===== src/rtl/disp_wta_seq_pkg.sv =====
// disp_wta_seq_pkg: shared stereo constants, cost/disparity width helpers and WTA FSM states.
package disp_wta_seq_pkg;
    localparam int WC_DEF = 3;
    localparam int WH_DEF = 7;
    localparam int D_DEF  = 64;

    function automatic int cost_bits(input int wc, input int wh);
        return $clog2(((wc ** 2) / 2) * (wh ** 2));
    endfunction

    function automatic int disp_bits(input int d);
        return $clog2(d);
    endfunction

    typedef enum logic {ACCUM, OUT} state_t;
endpackage


===== src/rtl/disp_wta_seq_cmp.sv =====
// disp_cmp: two-candidate cost comparator; strict less-than so ties keep candidate 1.
module disp_cmp
    import disp_wta_seq_pkg::*;
#(
    parameter int WC = WC_DEF,
    parameter int WH = WH_DEF,
    parameter int D  = D_DEF,
    localparam int CBIT = cost_bits(WC, WH),
    localparam int DBIT = disp_bits(D)
) (
    input  logic [CBIT-1:0] c1,
    input  logic [DBIT-1:0] d1,
    input  logic [CBIT-1:0] c2,
    input  logic [DBIT-1:0] d2,
    output logic [CBIT-1:0] c,
    output logic [DBIT-1:0] d
);
    logic lt;
    assign lt = c2 < c1;
    assign c  = lt ? c2 : c1;
    assign d  = lt ? d2 : d1;
endmodule


===== src/rtl/disp_wta_seq.sv =====
// disp_wta_seq: serial winner-take-all disparity selector folding one cost per handshake
// through a single comparator and presenting the argmin on a valid/ready output.
module disp_wta_seq
    import disp_wta_seq_pkg::*;
#(
    parameter int WC = WC_DEF,
    parameter int WH = WH_DEF,
    parameter int D  = D_DEF,
    localparam int CBIT = cost_bits(WC, WH),
    localparam int DBIT = disp_bits(D)
) (
    input  logic            i_clk,
    input  logic            i_rst_n,
    input  logic            i_cost_valid,
    output logic            o_cost_ready,
    input  logic [CBIT-1:0] i_cost,
    input  logic            i_cost_last,
    output logic            o_disp_valid,
    input  logic            i_disp_ready,
    output logic [DBIT-1:0] o_disp,
    output logic [CBIT-1:0] o_cost,
    output logic            o_err,
    output logic            o_busy
);
    state_t          state, state_nxt;
    logic [DBIT-1:0] cnt, best_d, cmp_d, fold_d;
    logic [CBIT-1:0] best_c, cmp_c, fold_c;
    logic            hs, at_end, end_px;

    disp_cmp #(.WC(WC), .WH(WH), .D(D)) u_cmp (
        .c1(best_c),
        .d1(best_d),
        .c2(i_cost),
        .d2(cnt),
        .c (cmp_c),
        .d (cmp_d)
    );

    // Ready passes through in OUT so the next pixel can start as the result drains.
    assign o_cost_ready = (state == ACCUM) ? 1'b1 : i_disp_ready;
    assign hs           = i_cost_valid && o_cost_ready;
    assign at_end       = cnt == DBIT'(D - 1);
    assign end_px       = hs && (at_end || i_cost_last);
    assign fold_c       = (cnt == '0) ? i_cost : cmp_c;
    assign fold_d       = (cnt == '0) ? '0 : cmp_d;
    assign o_busy       = (cnt != '0) || (state == OUT);

    always_comb begin
        state_nxt = state;
        if (end_px)
            state_nxt = OUT;
        else if (hs || (state == OUT && i_disp_ready))
            state_nxt = ACCUM;
    end

    always_ff @(posedge i_clk or negedge i_rst_n) begin
        if (!i_rst_n)
            state <= ACCUM;
        else
            state <= state_nxt;
    end

    always_ff @(posedge i_clk or negedge i_rst_n) begin
        if (!i_rst_n) begin
            cnt          <= '0;
            best_c       <= '0;
            best_d       <= '0;
            o_disp_valid <= 1'b0;
            o_disp       <= '0;
            o_cost       <= '0;
            o_err        <= 1'b0;
        end else begin
            if (hs) begin
                best_c <= fold_c;
                best_d <= fold_d;
            end
            if (end_px) begin
                o_disp <= fold_d;
                o_cost <= fold_c;
                cnt    <= '0;
            end else if (hs) begin
                cnt <= cnt + DBIT'(1);
            end
            // Valid is only ever set at end of pixel; any ready cycle otherwise drains it.
            if (end_px)
                o_disp_valid <= 1'b1;
            else if (i_disp_ready)
                o_disp_valid <= 1'b0;
            if (hs && (i_cost_last != at_end))
                o_err <= 1'b1;
        end
    end
endmodule


===== config.mk =====
export PLATFORM = ihp-sg13g2
export DESIGN_NAME = disp_wta_seq
export DESIGN_NICKNAME = d
export VERILOG_FILES = /design/src/rtl/disp_wta_seq_pkg.sv /design/src/rtl/disp_wta_seq_cmp.sv /design/src/rtl/disp_wta_seq.sv
export SDC_FILE = /design/constraint.sdc
export NUM_CORES = 1
export LEC_CHECK = 0
export BUFFER_PORTS_ARGS = -buffer_cell sg13g2_buf_2
export CORE_MARGIN = 24
export CORE_UTILIZATION = 49
export CTS_CLUSTER_SIZE = 4
export DETAILED_ROUTE_END_ITERATION = 10
export PLACE_DENSITY = 0.72
export SYNTH_ARGS = -nofsm -noshare
export SYNTH_HDL_FRONTEND = slang
export SYNTH_SLANG_ARGS = --single-unit

===== constraint.sdc =====
create_clock -name i_clk -period 1.6 [get_ports i_clk]
set_clock_uncertainty 0.1 [all_clocks]
set_input_delay 0.4 -clock i_clk [delete_from_list [all_inputs] [get_ports i_clk]]
set_output_delay 0.4 -clock i_clk [all_outputs]
set_load 0.02 [all_outputs]

# [Yosys cells after proc, flatten, opt, wreduce, memory -nomap -nowiden]
# Index checks and enable logic that the tools add are counted.
[totals] inputBits=13 output_inout_bits=18 wordCells=35 regBits=37
[op_classes] reduce_logical=12 n_lt_le_gt_ge=1 eq_ne=2 muxes=11 n_addsub=1
[ops] op="6-bit two-way mux" n=4
[ops] op="8-bit two-way mux" n=2
[ops] op="8-bit less-than comparator" n=1
[ops] op="6-bit by 1-bit adder with 6-bit output (second input constant)" n=1
[ops] op="6-bit equality test (second input constant)" n=1
[ops] op="6-bit logical NOT" n=1
[ops] op="2-bit nonzero test" n=3
[ops] op="6-bit nonzero test" n=1
[ops] op="1-bit two-way mux" n=5
[ops] op="1-bit logical AND" n=4
[ops] op="1-bit logical OR" n=3
[ops] op="1-bit inequality test" n=1

# [Logic depth before layout (Yosys ltp)]
# Gate-level depths: netlist of run 1.
[logic_depth] word_depth=5 ltp_mapped=8 mapped_depth_nobuf=6

# [By module]
# Synthesis of run 1 repeated with hierarchy kept, for this count alone.
[hier_totals] hier_cells=245 hier_area_um2=4127.3
[by_module_without_submodules] mod="disp_wta_seq" area_per_inst_um2=2981.1 n_inst=1 cells_each=123 seq_area_each_um2=1812.6
[by_module_without_submodules] mod="disp_cmp" area_per_inst_um2=1146.2 n_inst=1 cells_each=122 seq_area_each_um2=0.0

# [Least setup slack after synthesis of run 1]
# OpenSTA, ideal clock, no wires.
[synth_path] kind="input -> register" start="input i_cost[4]" end="register o_cost[3]" n_path_buf=2 cell_stages=8 slack_ns=0.126 setup_ns=0.122 required_time_ns=1.378 arrival_time_ns=1.252 path_cell_list="nand2b_1 nand4_1 or2_1 o21ai_1 buf_4 buf_16 mux2_1 mux2_1"
[synth_via] elab_chain_cells=3
[synth_lines] item="start: declaration" line_no="disp_wta_seq.sv:16" text="input logic [CBIT-1:0] i_cost,"
[synth_lines] item="8-bit less-than comparator" line_no="disp_wta_seq_cmp.sv:19" text="assign lt = c2 < c1;"
[synth_lines] item="8-bit two-way mux" line_no="disp_wta_seq_cmp.sv:20" text="assign c = lt ? c2 : c1;"
[synth_lines] item="8-bit two-way mux" line_no="disp_wta_seq.sv:44" text="assign fold_c = (cnt == '0) ? i_cost : cmp_c;"
[synth_lines] item="end signal: assignment" line_no="disp_wta_seq.sv:79" text="o_cost <= fold_c;"
[synth_lines] item="end: declaration" line_no="disp_wta_seq.sv:21" text="output logic [CBIT-1:0] o_cost,"
# No other way between the ends.
# A chain may end at the register's enable or synchronous reset.

# [Worst setup path in the final report of run 1]
[layout_path] start="register cnt[2]" end="output o_busy"
[layout_via] elab_chain_cells=2
[layout_lines] item="start: declaration" line_no="disp_wta_seq.sv:26" text="logic [DBIT-1:0] cnt, best_d, cmp_d, fold_d;"
[layout_lines] item="start signal: assignment" line_no="disp_wta_seq.sv:82" text="cnt <= cnt + DBIT'(1);"
[layout_lines] item="6-bit nonzero test" line_no="disp_wta_seq.sv:46" text="assign o_busy = (cnt != '0) || (state == OUT);"
[layout_lines] item="1-bit logical OR" line_no="disp_wta_seq.sv:46"
[layout_lines] item="end: declaration" line_no="disp_wta_seq.sv:23" text="output logic o_busy"
# No other way between the ends.

==> results.py, run 1 <==
metrics = {
    "cts": {
        "numClockSinks": 37,
        "worst_setup_hold_path_clk_slew_ns": 0.04,
        "clk_latency_ns": 0.23,
        "tritoncts": "done",
        "clock_tree.htree_level_count": 3,
        "total_cts_buffers": 9,
        "ctsRootBufferMaster": "sg13g2_buf_4",
        "clockBufferDepth": 2,
    },
    "yosys": {
        "synthDominantAreaCellType": "sg13g2_dfrbpq_1",
        "postSynthAreaPerCell_um2": 19.8,
        "synth_area_um2": 3340,
        "yosys_register_bits": 37,
        "netlist_top_cells_count": "sg13g2_dfrbpq_1, sg13g2_mux2_1, sg13g2_o21ai_1",
        "number_of_nets_produced_by_synthesis": 182,
        "warnings_synthesis": 1,
        "yosysSeqAreaShare": 0.543,
        "synth_top_flop_cell": "sg13g2_dfrbpq_1",
        "synthDominantCellAreaShare": 0.543,
        "count_of_distinct_cell_types_in_the_synthesized_netlist": 28,
        "synth_area_leaders": "sg13g2_dfrbpq_1, sg13g2_mux2_1, sg13g2_o21ai_1",
        "library_cell_with_the_highest_instance_count_after_synthesis": "sg13g2_dfrbpq_1",
        "synthCells": 169,
    },
    "die": {
        "tap-cell-count": 0,
        "die_y_extent_um": 131,
        "chipWidth_um": 131,
        "placeableCoreArea_um2": 6520,
        "fp.dieArea_um2": 17000,
        "rows": 21,
        "top_level_pins": 31,
        "floorplan.initialDensity": 0.512,
    },
    "timing": {
        "maxClockFrequency_mhz": 657,
        "maxSlewHeadroom": 0.901,
        "period_share": 0.952,
        "setup_viol_count_final": 0,
        "finalWorstPathRequiredPeriod_ns": 1.52,
        "rsz0062_at_grt": "false",
        "final-max-slew-violation-count": 0,
        "pins_over_their_fanout_limit": 0,
        "setup_slack_ns": 0.0771,
        "totalNegativeSetupSlack_ns": 0,
        "whs_ns": 0.190,
        "timing_hold_violations_final": 0,
        "worstMarginPinSlew_ns": 0.248,
    },
    "setup_path": {
        "critical_path.max_fanout": 4,
        "cp_slowest_cell": "sg13g2_or4_1",
        "timing.critical_path.slowest_cell_delay_ns": 0.22,
        "timing.setup.critical_path_class": "reg -> out",
        "worst-path-buf-inv": 2,
        "critical_path_arrival_ns": 1.02,
        "critical_path_s_most_frequent_cell": "sg13g2_buf_2",
        "critical_path.endpoint_type": "output pin",
        "cp_cell_sequence": "or4_1, nor3_2, buf_2, nand2b_1, buf_2",
        "worstPathRequired_ns": 1.10,
        "critical_path.startpoint_type": "flip-flop",
        "path_delay_family": "simple AND/OR/NAND/NOR gates",
    },
    "route": {
        "drt-wirelength-per-cell_um": 26.1,
        "remaining_drc_errors": 0,
        "total_vias_in_the_final_route": 1371,
        "wirelength_um": 5980,
        "dr.pass1.iters": 4,
        "antenna_violating_nets_post_route": 0,
        "detail_route.iter0.violations": 80,
        "vias_per_cell": 5.99,
    },
    "power_and_ir_drop": {
        "cellPowerDensity_nw_per_um2": 781,
        "totalPowerFinal_uw": 3050,
        "vdd.ir_drop.worst_uv": 5980,
        "cellLeakagePower_uw": 0.184,
    },
    "global_routing": {
        "grt_antenna_before_repair": 0,
        "grt_pass1_wl_um": 9630,
        "groute.usage.overall": 0.0508,
        "grt_start_max_net_pins": 9,
        "gr-total-overflow": 0,
        "via_count_of_the_first_global_routing_pass": 1489,
    },
    "outcome": {
        "run_status": "completed",
    },
    "placement": {
        "place.gp.congestion": 0.526,
        "portBuffers": 30,
        "detailedPlacementHpwl_um": 4600,
        "pre_cts_setup_slack_ns": -0.0383,
    },
    "layout": {
        "fillerInstances": 354,
        "antennaDiodeCount": 0,
        "layout.nets": 241,
        "drive_above_1_share": 0.240,
        "area_growth_syn_to_layout_pct": 16.8,
    },
    "run": {
        "max-cap-violations": 0,
    },
    "worst_hold_path": {
        "min_path_type": "reg -> reg",
    },
}
area by class of cell:
type | instances | area (µm²) | area share
Sequential cell | 37 | 1820 | 0.466
Multi-Input combinational cell | 113 | 1360 | 0.348
Timing Repair Buffer | 56 | 519 | 0.133
Clock buffer | 9 | 131 | 0.0335
Inverter | 11 | 59.9 | 0.0154
Clock inverter | 3 | 16.3 | 0.00419
worst paths after layout:
path                                start         to  slack, ns  cells past startpoint
worst max-delay path               cnt[2]     o_busy       0.08                      5
worst min-delay path            o_cost[7]  o_cost[7]       0.19                      2
worst max register to register     cnt[2]  best_d[4]       0.15                      9
worst min register to register  o_cost[7]  o_cost[7]       0.19                      2
max in group asynchronous         i_rst_n  o_cost[6]       0.72                      3
min in group asynchronous         i_rst_n  best_d[2]       0.31                      1
through the flow:
stage / utilization / instances / area, µm²
3_3_place_gp: 0.569 / 212 / 3710
2_1_floorplan: - / 169 / 3340
4_1_cts: 0.592 / 224 / 3860
5_1_grt: 0.598 / 229 / 3900
3_5_place_dp: 0.569 / 212 / 3710
6_report: 0.598 / 229 / 3900
registers in the layout, indices dropped and copies added (netlist names):
| signal | flops |
|---|---|
| o_err | 1 |
| state | 1 |
| best_d | 6 |
| o_disp_valid | 1 |
| o_disp | 6 |
| cnt | 6 |
| o_cost | 8 |
| best_c | 8 |
report_power, final:
| part | switching [µW] | internal (µW) | total, µW |
|---|---|---|---|
| Sequential | 117 | 1610 | 1720 |
| Combinational | 396 | 500 | 897 |
| Clock | 213 | 211 | 424 |
| Total | 726 | 2320 | 3050 |
what timing repair did:
| item | in CTS | in global routing |
|---|---|---|
| hold buffers | 0 | 0 |
| pin swaps | 0 | 1 |
| hold endpoints to repair | 0 | 0 |
| gates resized for setup | 1 | 2 |
| cloned | 0 | 0 |
| setup buffers | 0 | 5 |
| endpoints found under the setup margin | 1 | 1 |
cell families (layout without fill, tap and decap cells):
group / count (synthesis) / count (layout) / synth area share
multiplexers: 28 / 28 / 0.154
flip-flops: 37 / 37 / 0.543
buffers and inverters: 19 / 79 / 0.0505
AO/OA/AOI/OAI: 34 / 34 / 0.107
XOR/XNOR: 5 / 5 / 0.0217
AND/OR/NAND/NOR: 46 / 46 / 0.124
worst min-delay path: cells and delay by family, from the launching register on:
kind	cells	cell delay [ns]
AND/OR/NAND/NOR	1	0.03
AO/OA/AOI/OAI	1	0.04
flip-flops	1	0.18
layout by cell type, fill, tap and decap left out, drive strengths merged, types with 2 or more instances in the layout:
cell type | netlist | final
buf | 8 | 65
dfrbpq | 37 | 37
mux2 | 28 | 28
o21ai | 21 | 21
inv | 11 | 14
nor2 | 10 | 10
a21o | 8 | 8
nand2b | 7 | 7
and2 | 7 | 7
nand2 | 6 | 6
nor2b | 4 | 4
a221oi | 3 | 3
or2 | 3 | 3
nand3 | 3 | 3
xnor2 | 3 | 3
xor2 | 2 | 2
nor4 | 2 | 2
per-layer routing:
layer / wire length [µm] / GRT usage
Metal4: 85 / 0
Metal2: 3300 / 0.132
Metal3: 2570 / 0.0772
Metal5: 15 / 0
(Power assumes the default switching activity.)
==> run 2, diff against run 1 <==
- RECOVER_POWER: not set -> 50
==> run 2 against run 1 <==
  * Maximum frequency barely moved
  * Clock-buffer cell count did not move
  * Cell area fell by 0.47%
  * Die area did not move
  * First-iteration DRC count rose by 3.8%
  * Sequential power barely moved
  * Routed wire length fell by 0.48%
  * Combinational power fell by 1%
  * Critical path type unchanged
  * Largest power group unchanged
==> results.py, run 2 (synthesized netlist as in run 1, its figures left out) <==
metrics = {
    "outcome": {
        "run_status": "completed",
    },
    "setup_path": {
        "critical_path.max_fanout": 6,
        "critical_path_arrival_ns": 1.02,
        "crit_start": "cnt[1]",
        "critPathCapture": "o_busy",
        "reg2reg_slack_ns": 0.16,
        "worstPathRequired_ns": 1.10,
        "critical_path.startpoint_type": "flip-flop",
        "regToRegStartpoint": "cnt[1]",
        "critical_path.endpoint_type": "output pin",
        "regToRegEndpoint": "best_d[4]",
        "worstRegToRegCells": 9,
        "timing.setup.critical_path_class": "reg -> out",
    },
    "route": {
        "dr.pass1.iters": 4,
        "detail_route.iter0.violations": 83,
        "dr_wl_metal4_um": 89,
        "wirelength_um": 5950,
        "drt-wirelength-per-cell_um": 26.0,
        "wl_metal2_um": 3280,
        "remaining_drc_errors": 0,
        "vias_per_cell": 6.01,
        "total_vias_in_the_final_route": 1376,
        "wl_metal3_um": 2580,
        "antenna_violating_nets_post_route": 0,
    },
    "worst_hold_path": {
        "whs_path_depth": 2,
        "min_path_type": "reg -> reg",
    },
    "global_routing": {
        "gr-total-overflow": 0,
        "grt_antenna_before_repair": 0,
        "groute.usage.overall": 0.0508,
        "grt_start_max_net_pins": 9,
        "grt_pass1_wl_um": 9630,
        "via_count_of_the_first_global_routing_pass": 1489,
    },
    "placement": {
        "detailedPlacementHpwl_um": 4600,
        "cell_area_after_placement_um2": 3710,
        "place.gp.congestion": 0.526,
        "portBuffers": 30,
    },
    "timing": {
        "pins_over_their_fanout_limit": 0,
        "period_share": 0.952,
        "whs_ns": 0.190,
        "maxSlewHeadroom": 0.901,
        "final-max-slew-violation-count": 0,
        "rsz0062_at_grt": "false",
        "timing_hold_violations_final": 0,
        "maxClockFrequency_mhz": 656,
        "finalWorstPathRequiredPeriod_ns": 1.52,
        "setup_viol_count_final": 0,
        "worstMarginPinSlew_ns": 0.248,
    },
    "layout": {
        "layout.nets": 241,
        "area_growth_syn_to_layout_pct": 16.2,
        "finalInstanceArea_um2": 3880,
        "final_cell_mix": "sg13g2_dfrbpq_1, sg13g2_buf_1, sg13g2_buf_2, sg13g2_mux2_1, sg13g2_o21ai_1",
        "final_common_cell": "sg13g2_dfrbpq_1",
        "fillerInstances": 360,
        "antennaDiodeCount": 0,
        "biggestRegsByFlops": "best_c (8), o_cost (8)",
        "drive_above_1_share": 0.197,
    },
    "die": {
        "tap-cell-count": 0,
        "floorplan.initialDensity": 0.512,
        "top_level_pins": 31,
        "placeableCoreArea_um2": 6520,
        "chipWidth_um": 131,
        "fp.dieArea_um2": 17000,
        "die_y_extent_um": 131,
        "rows": 21,
    },
    "cts": {
        "ctsRootBufferMaster": "sg13g2_buf_4",
        "ctsHoldBuffers": 0,
        "clockBufferDepth": 2,
        "numClockSinks": 37,
        "clock_tree.htree_level_count": 3,
        "clk_latency_ns": 0.23,
        "total_cts_buffers": 9,
        "worst_setup_hold_path_clk_slew_ns": 0.04,
        "tritoncts": "done",
    },
    "power_and_ir_drop": {
        "cellPowerDensity_nw_per_um2": 782,
        "vdd.ir_drop.worst_uv": 5980,
        "cellLeakagePower_uw": 0.183,
    },
    "run": {
        "max-cap-violations": 0,
    },
}
run 2: changes by cell type in the layout (fill, tap and decap cells not counted):
cell          delta
sg13g2_buf_2    -10
sg13g2_buf_1    +10
run 2: routing by layer:
layer / vias up / share of wire / GRT usage
Metal1: 733 / - / -
Metal2: 616 / 0.55 / 0.132
Metal5: - / 0.00034 / 0
Metal4: 2 / 0.015 / 0
Metal3: 25 / 0.43 / 0.0772
run 2: area by class of cell:
class / instances / area (µm²) / share of cell area
sequential: 37 / 1820 / 0.468
multi-input combinational: 113 / 1360 / 0.350
timing repair buffer: 56 / 501 / 0.129
clock buffer: 9 / 131 / 0.0337
inverter: 11 / 59.9 / 0.0154
clock inverter: 3 / 16.3 / 0.00421
run 2: worst max-delay path, cell delays in order, from the launching register on:
cell             delay [ns]
sg13g2_dfrbpq_2        0.21
sg13g2_or4_1           0.21
sg13g2_nor3_2          0.11
sg13g2_buf_2           0.11
sg13g2_nand2b_1        0.06
sg13g2_buf_2           0.10
run 2: worst min path at each step:
stage / from / end / slack (ns)
3_5_place_dp: o_err / o_err / 0.19
4_1_cts: o_err / o_err / 0.20
6_report: o_cost[7] / o_cost[7] / 0.19
5_1_grt: o_err / o_err / 0.22
3_3_place_gp: o_cost[7] / o_cost[7] / 0.17
2_1_floorplan: best_d[1] / best_d[1] / 0.17
run 2: stage by stage:
stage	cells	total power (µW)	utilization	worst slack [ns]	TNS, ns
6_report	229	3030	0.596	0.0766	0
5_1_grt	229	3190	0.596	0.00618	0
4_1_cts	224	3050	0.592	0.00212	0
3_5_place_dp	212	2620	0.569	-0.0383	-0.508
3_3_place_gp	212	2590	0.569	0.0149	0
2_1_floorplan	169	2380	-	0.126	0
run 2: report_power, final:
part / internal (µW) / switching [µW]
registers: 1610 / 116
clock network: 211 / 212
logic: 492 / 396
run 2: repair_timing:
item / 4_1_cts / 5_1_grt
gates resized for setup: 1 / 2
endpoints found under the setup margin: 1 / 1
setup buffers: 0 / 5
pin swaps: 0 / 1
==> run 3, diff against run 2 <==
- ABC_AREA: not set -> 1
- SKIP_CTS_REPAIR_TIMING: not set -> 1
- SLEW_MARGIN: not set -> 30
==> run 3 against run 2 <==
  * Clock-buffer cell count is the same
  * Final cell count up 28%
  * Area after synthesis increased by 5.7%
  * Register-to-register slack better by 0.06 ns
  * Core utilization shrank 0.34 points
  * Cell area grew 2.3%
  * Sequential power up 2%
  * Sequential share of layout area down 1.2 points
  * Critical endpoint unchanged
  * Largest power group unchanged
==> results.py, run 3 <==
metrics = {
    "setup_path": {
        "worstPathRequired_ns": 1.10,
        "worst-path-buf-inv": 1,
        "timing.setup.critical_path_class": "reg -> out",
        "cp_slowest_cell": "sg13g2_dfrbpq_1",
        "critical_path_arrival_ns": 0.97,
        "regToRegStartpoint": "cnt[1]",
        "reg2reg_slack_ns": 0.22,
        "timing.critical_path.slowest_cell_delay_ns": 0.22,
        "critical_path.endpoint_type": "output pin",
        "path_delay_family": "simple AND/OR/NAND/NOR gates",
        "critical_path.max_fanout": 5,
        "regToRegEndpoint": "o_cost[3]",
        "critical_path.startpoint_type": "flip-flop",
        "cp_cell_sequence": "nor4_1, nand3_1, or2_1, buf_2",
        "worstRegToRegCells": 11,
    },
    "outcome": {
        "run_status": "completed",
    },
    "cts": {
        "clockBufferDepth": 2,
        "total_cts_buffers": 9,
        "tritoncts": "done",
        "numClockSinks": 37,
        "worst_setup_hold_path_clk_slew_ns": 0.04,
        "clock_tree.htree_level_count": 3,
        "clk_latency_ns": 0.23,
        "ctsRootBufferMaster": "sg13g2_buf_4",
    },
    "die": {
        "fp.dieArea_um2": 17700,
        "rows": 21,
        "die_y_extent_um": 133,
        "chipWidth_um": 133,
        "top_level_pins": 31,
        "placeableCoreArea_um2": 6710,
        "floorplan.initialDensity": 0.526,
        "tap-cell-count": 0,
    },
    "power_and_ir_drop": {
        "cellPowerDensity_nw_per_um2": 763,
        "cellLeakagePower_uw": 0.186,
        "vdd.ir_drop.worst_uv": 8840,
    },
    "timing": {
        "finalWorstPathRequiredPeriod_ns": 1.47,
        "period_share": 0.919,
        "setup_viol_count_final": 0,
        "timing_hold_violations_final": 0,
        "setup_slack_ns": 0.129,
        "final-max-slew-violation-count": 0,
        "pins_over_their_fanout_limit": 0,
        "worstMarginPinSlew_ns": 0.225,
        "totalNegativeSetupSlack_ns": 0,
        "maxSlewHeadroom": 0.910,
        "maxClockFrequency_mhz": 680,
        "rsz0062_at_grt": "false",
    },
    "yosys": {
        "library_cell_with_the_highest_instance_count_after_synthesis": "sg13g2_nand2_1",
        "synthDominantCellAreaShare": 0.514,
        "warnings_synthesis": 1,
        "synthDominantAreaCellType": "sg13g2_dfrbpq_1",
        "synth_area_leaders": "sg13g2_dfrbpq_1, sg13g2_nand2_1, sg13g2_nand3_1",
        "netlist_top_cells_count": "sg13g2_nand2_1, sg13g2_nand3_1, sg13g2_dfrbpq_1",
        "number_of_nets_produced_by_synthesis": 251,
        "synth.mux.area_fraction": 0.00514,
        "synth_top_flop_cell": "sg13g2_dfrbpq_1",
        "count_of_distinct_cell_types_in_the_synthesized_netlist": 26,
        "synth-simple-area-share": 0.361,
        "synthCells": 238,
        "synth_compound_area_frac": 0.0334,
        "synth_comb_area_leader": "simple AND/OR/NAND/NOR gates",
        "yosysSeqAreaShare": 0.514,
        "postSynthAreaPerCell_um2": 14.8,
        "yosys_register_bits": 37,
        "synth_area_um2": 3530,
        "yosys.area_share.xor_xnor": 0.00823,
    },
    "global_routing": {
        "groute.usage.overall": 0.0512,
        "via_count_of_the_first_global_routing_pass": 1708,
        "grt_antenna_before_repair": 0,
        "grt_start_max_net_pins": 9,
        "gr-total-overflow": 0,
        "grt_pass1_wl_um": 10100,
    },
    "route": {
        "detail_route.iter0.violations": 49,
        "dr.pass1.iters": 4,
        "drt-wirelength-per-cell_um": 21.5,
        "vias_per_cell": 5.57,
        "wirelength_um": 6300,
        "total_vias_in_the_final_route": 1632,
        "remaining_drc_errors": 0,
        "antenna_violating_nets_post_route": 0,
    },
    "layout": {
        "area_growth_syn_to_layout_pct": 12.5,
        "biggestRegsByFlops": "best_c (8), o_cost (8)",
        "final_cell_mix": "sg13g2_nand2_1, sg13g2_nand3_1, sg13g2_dfrbpq_1, sg13g2_buf_1, sg13g2_inv_1",
        "drive_above_1_share": 0.184,
        "postLayoutCoreUtil": 0.592,
        "antennaDiodeCount": 0,
        "final_common_cell": "sg13g2_nand2_1",
        "layout.nets": 305,
        "finalInstanceArea_um2": 3970,
    },
    "run": {
        "max-cap-violations": 0,
    },
    "worst_hold_path": {
        "min_to": "o_err",
        "whs_path_depth": 1,
        "startpoint_of_the_lowest_slack_hold_path": "o_err",
        "min_path_type": "reg -> reg",
    },
    "placement": {
        "portBuffers": 30,
        "cell_area_after_placement_um2": 3840,
        "pre_cts_setup_slack_ns": 0.00664,
        "detailedPlacementHpwl_um": 4970,
        "place.gp.congestion": 0.491,
    },
}
==> run 3: cell types whose count changed after synthesis, moves of 4 or more <==
| cell | change |
|---|---|
| sg13g2_nand2b_1 | -6 |
| sg13g2_nand2_2 | +16 |
| sg13g2_and2_1 | -7 |
| sg13g2_mux2_1 | -23 |
| sg13g2_inv_1 | +8 |
| sg13g2_mux2_2 | -4 |
| sg13g2_a21o_1 | -7 |
| sg13g2_nand2_1 | +70 |
| sg13g2_o21ai_1 | -17 |
| sg13g2_nand3_1 | +38 |
==> run 3: layout make-up <==
class,count,area [µm²]
clock buffer,9,131
clock inverter,3,16.3
fill,382,2730
inverter,23,136
multi-input combinational,168,1440
sequential,37,1810
timing repair buffer,53,437
==> run 3: per-layer routing <==
| layer | vias to the layer above | wire length (µm) | track usage |
|---|---|---|---|
| Metal5 | - | 3 | 0 |
| Metal4 | 2 | 63 | 0 |
| Metal3 | 14 | 2830 | 0.0879 |
| Metal2 | 724 | 3400 | 0.120 |
| Metal1 | 892 | - | - |
==> run 3: cell families (layout without fill, tap and decap cells) <==
logic type	after synthesis	count (layout)
XOR/XNOR	2	2
AND/OR/NAND/NOR	153	153
flip-flops	37	37
multiplexers	1	1
AO/OA/AOI/OAI	12	12
buffers and inverters	33	88
==> run 3: through the flow <==
stage,total power [µW],cells,hold slack [ns]
2_1_floorplan,2390,238,0.171
3_3_place_gp,2610,280,0.174
3_5_place_dp,2640,280,0.177
4_1_cts,3060,292,0.190
5_1_grt,3200,293,0.209
6_report,3030,293,0.183
==> run 3: worst max-delay path by stage <==
stage	start	to	slack (ns)	cells past startpoint
floorplan	cnt[1]	o_busy	0.28	5
global placement	i_cost[3]	o_disp[1]	0.08	14
detailed placement	i_cost[2]	best_d[1]	0.007	13
CTS	cnt[1]	o_busy	0.07	4
global route	cnt[1]	o_busy	0.04	4
finish	cnt[1]	o_busy	0.13	4
==> run 3: worst register-to-register path: stages, from the launching register on <==
cell and delay, ns:
sg13g2_dfrbpq_1 0.23, sg13g2_nand2_1 0.08, sg13g2_nor2b_2 0.07, sg13g2_nand2_2 0.07, sg13g2_nor2_2 0.10, sg13g2_nand2_2 0.06, sg13g2_nand2_1 0.05, sg13g2_nand2_2 0.05
sg13g2_buf_1 0.15, sg13g2_buf_1 0.18, sg13g2_nand2_1 0.06, sg13g2_nand2_1 0.06
==> run 3: power by group <==
| part | switching, µW | total, µW | internal, µW |
|---|---|---|---|
| clock network | 215 | 427 | 212 |
| logic | 530 | 842 | 312 |
| registers | 121 | 1760 | 1640 |
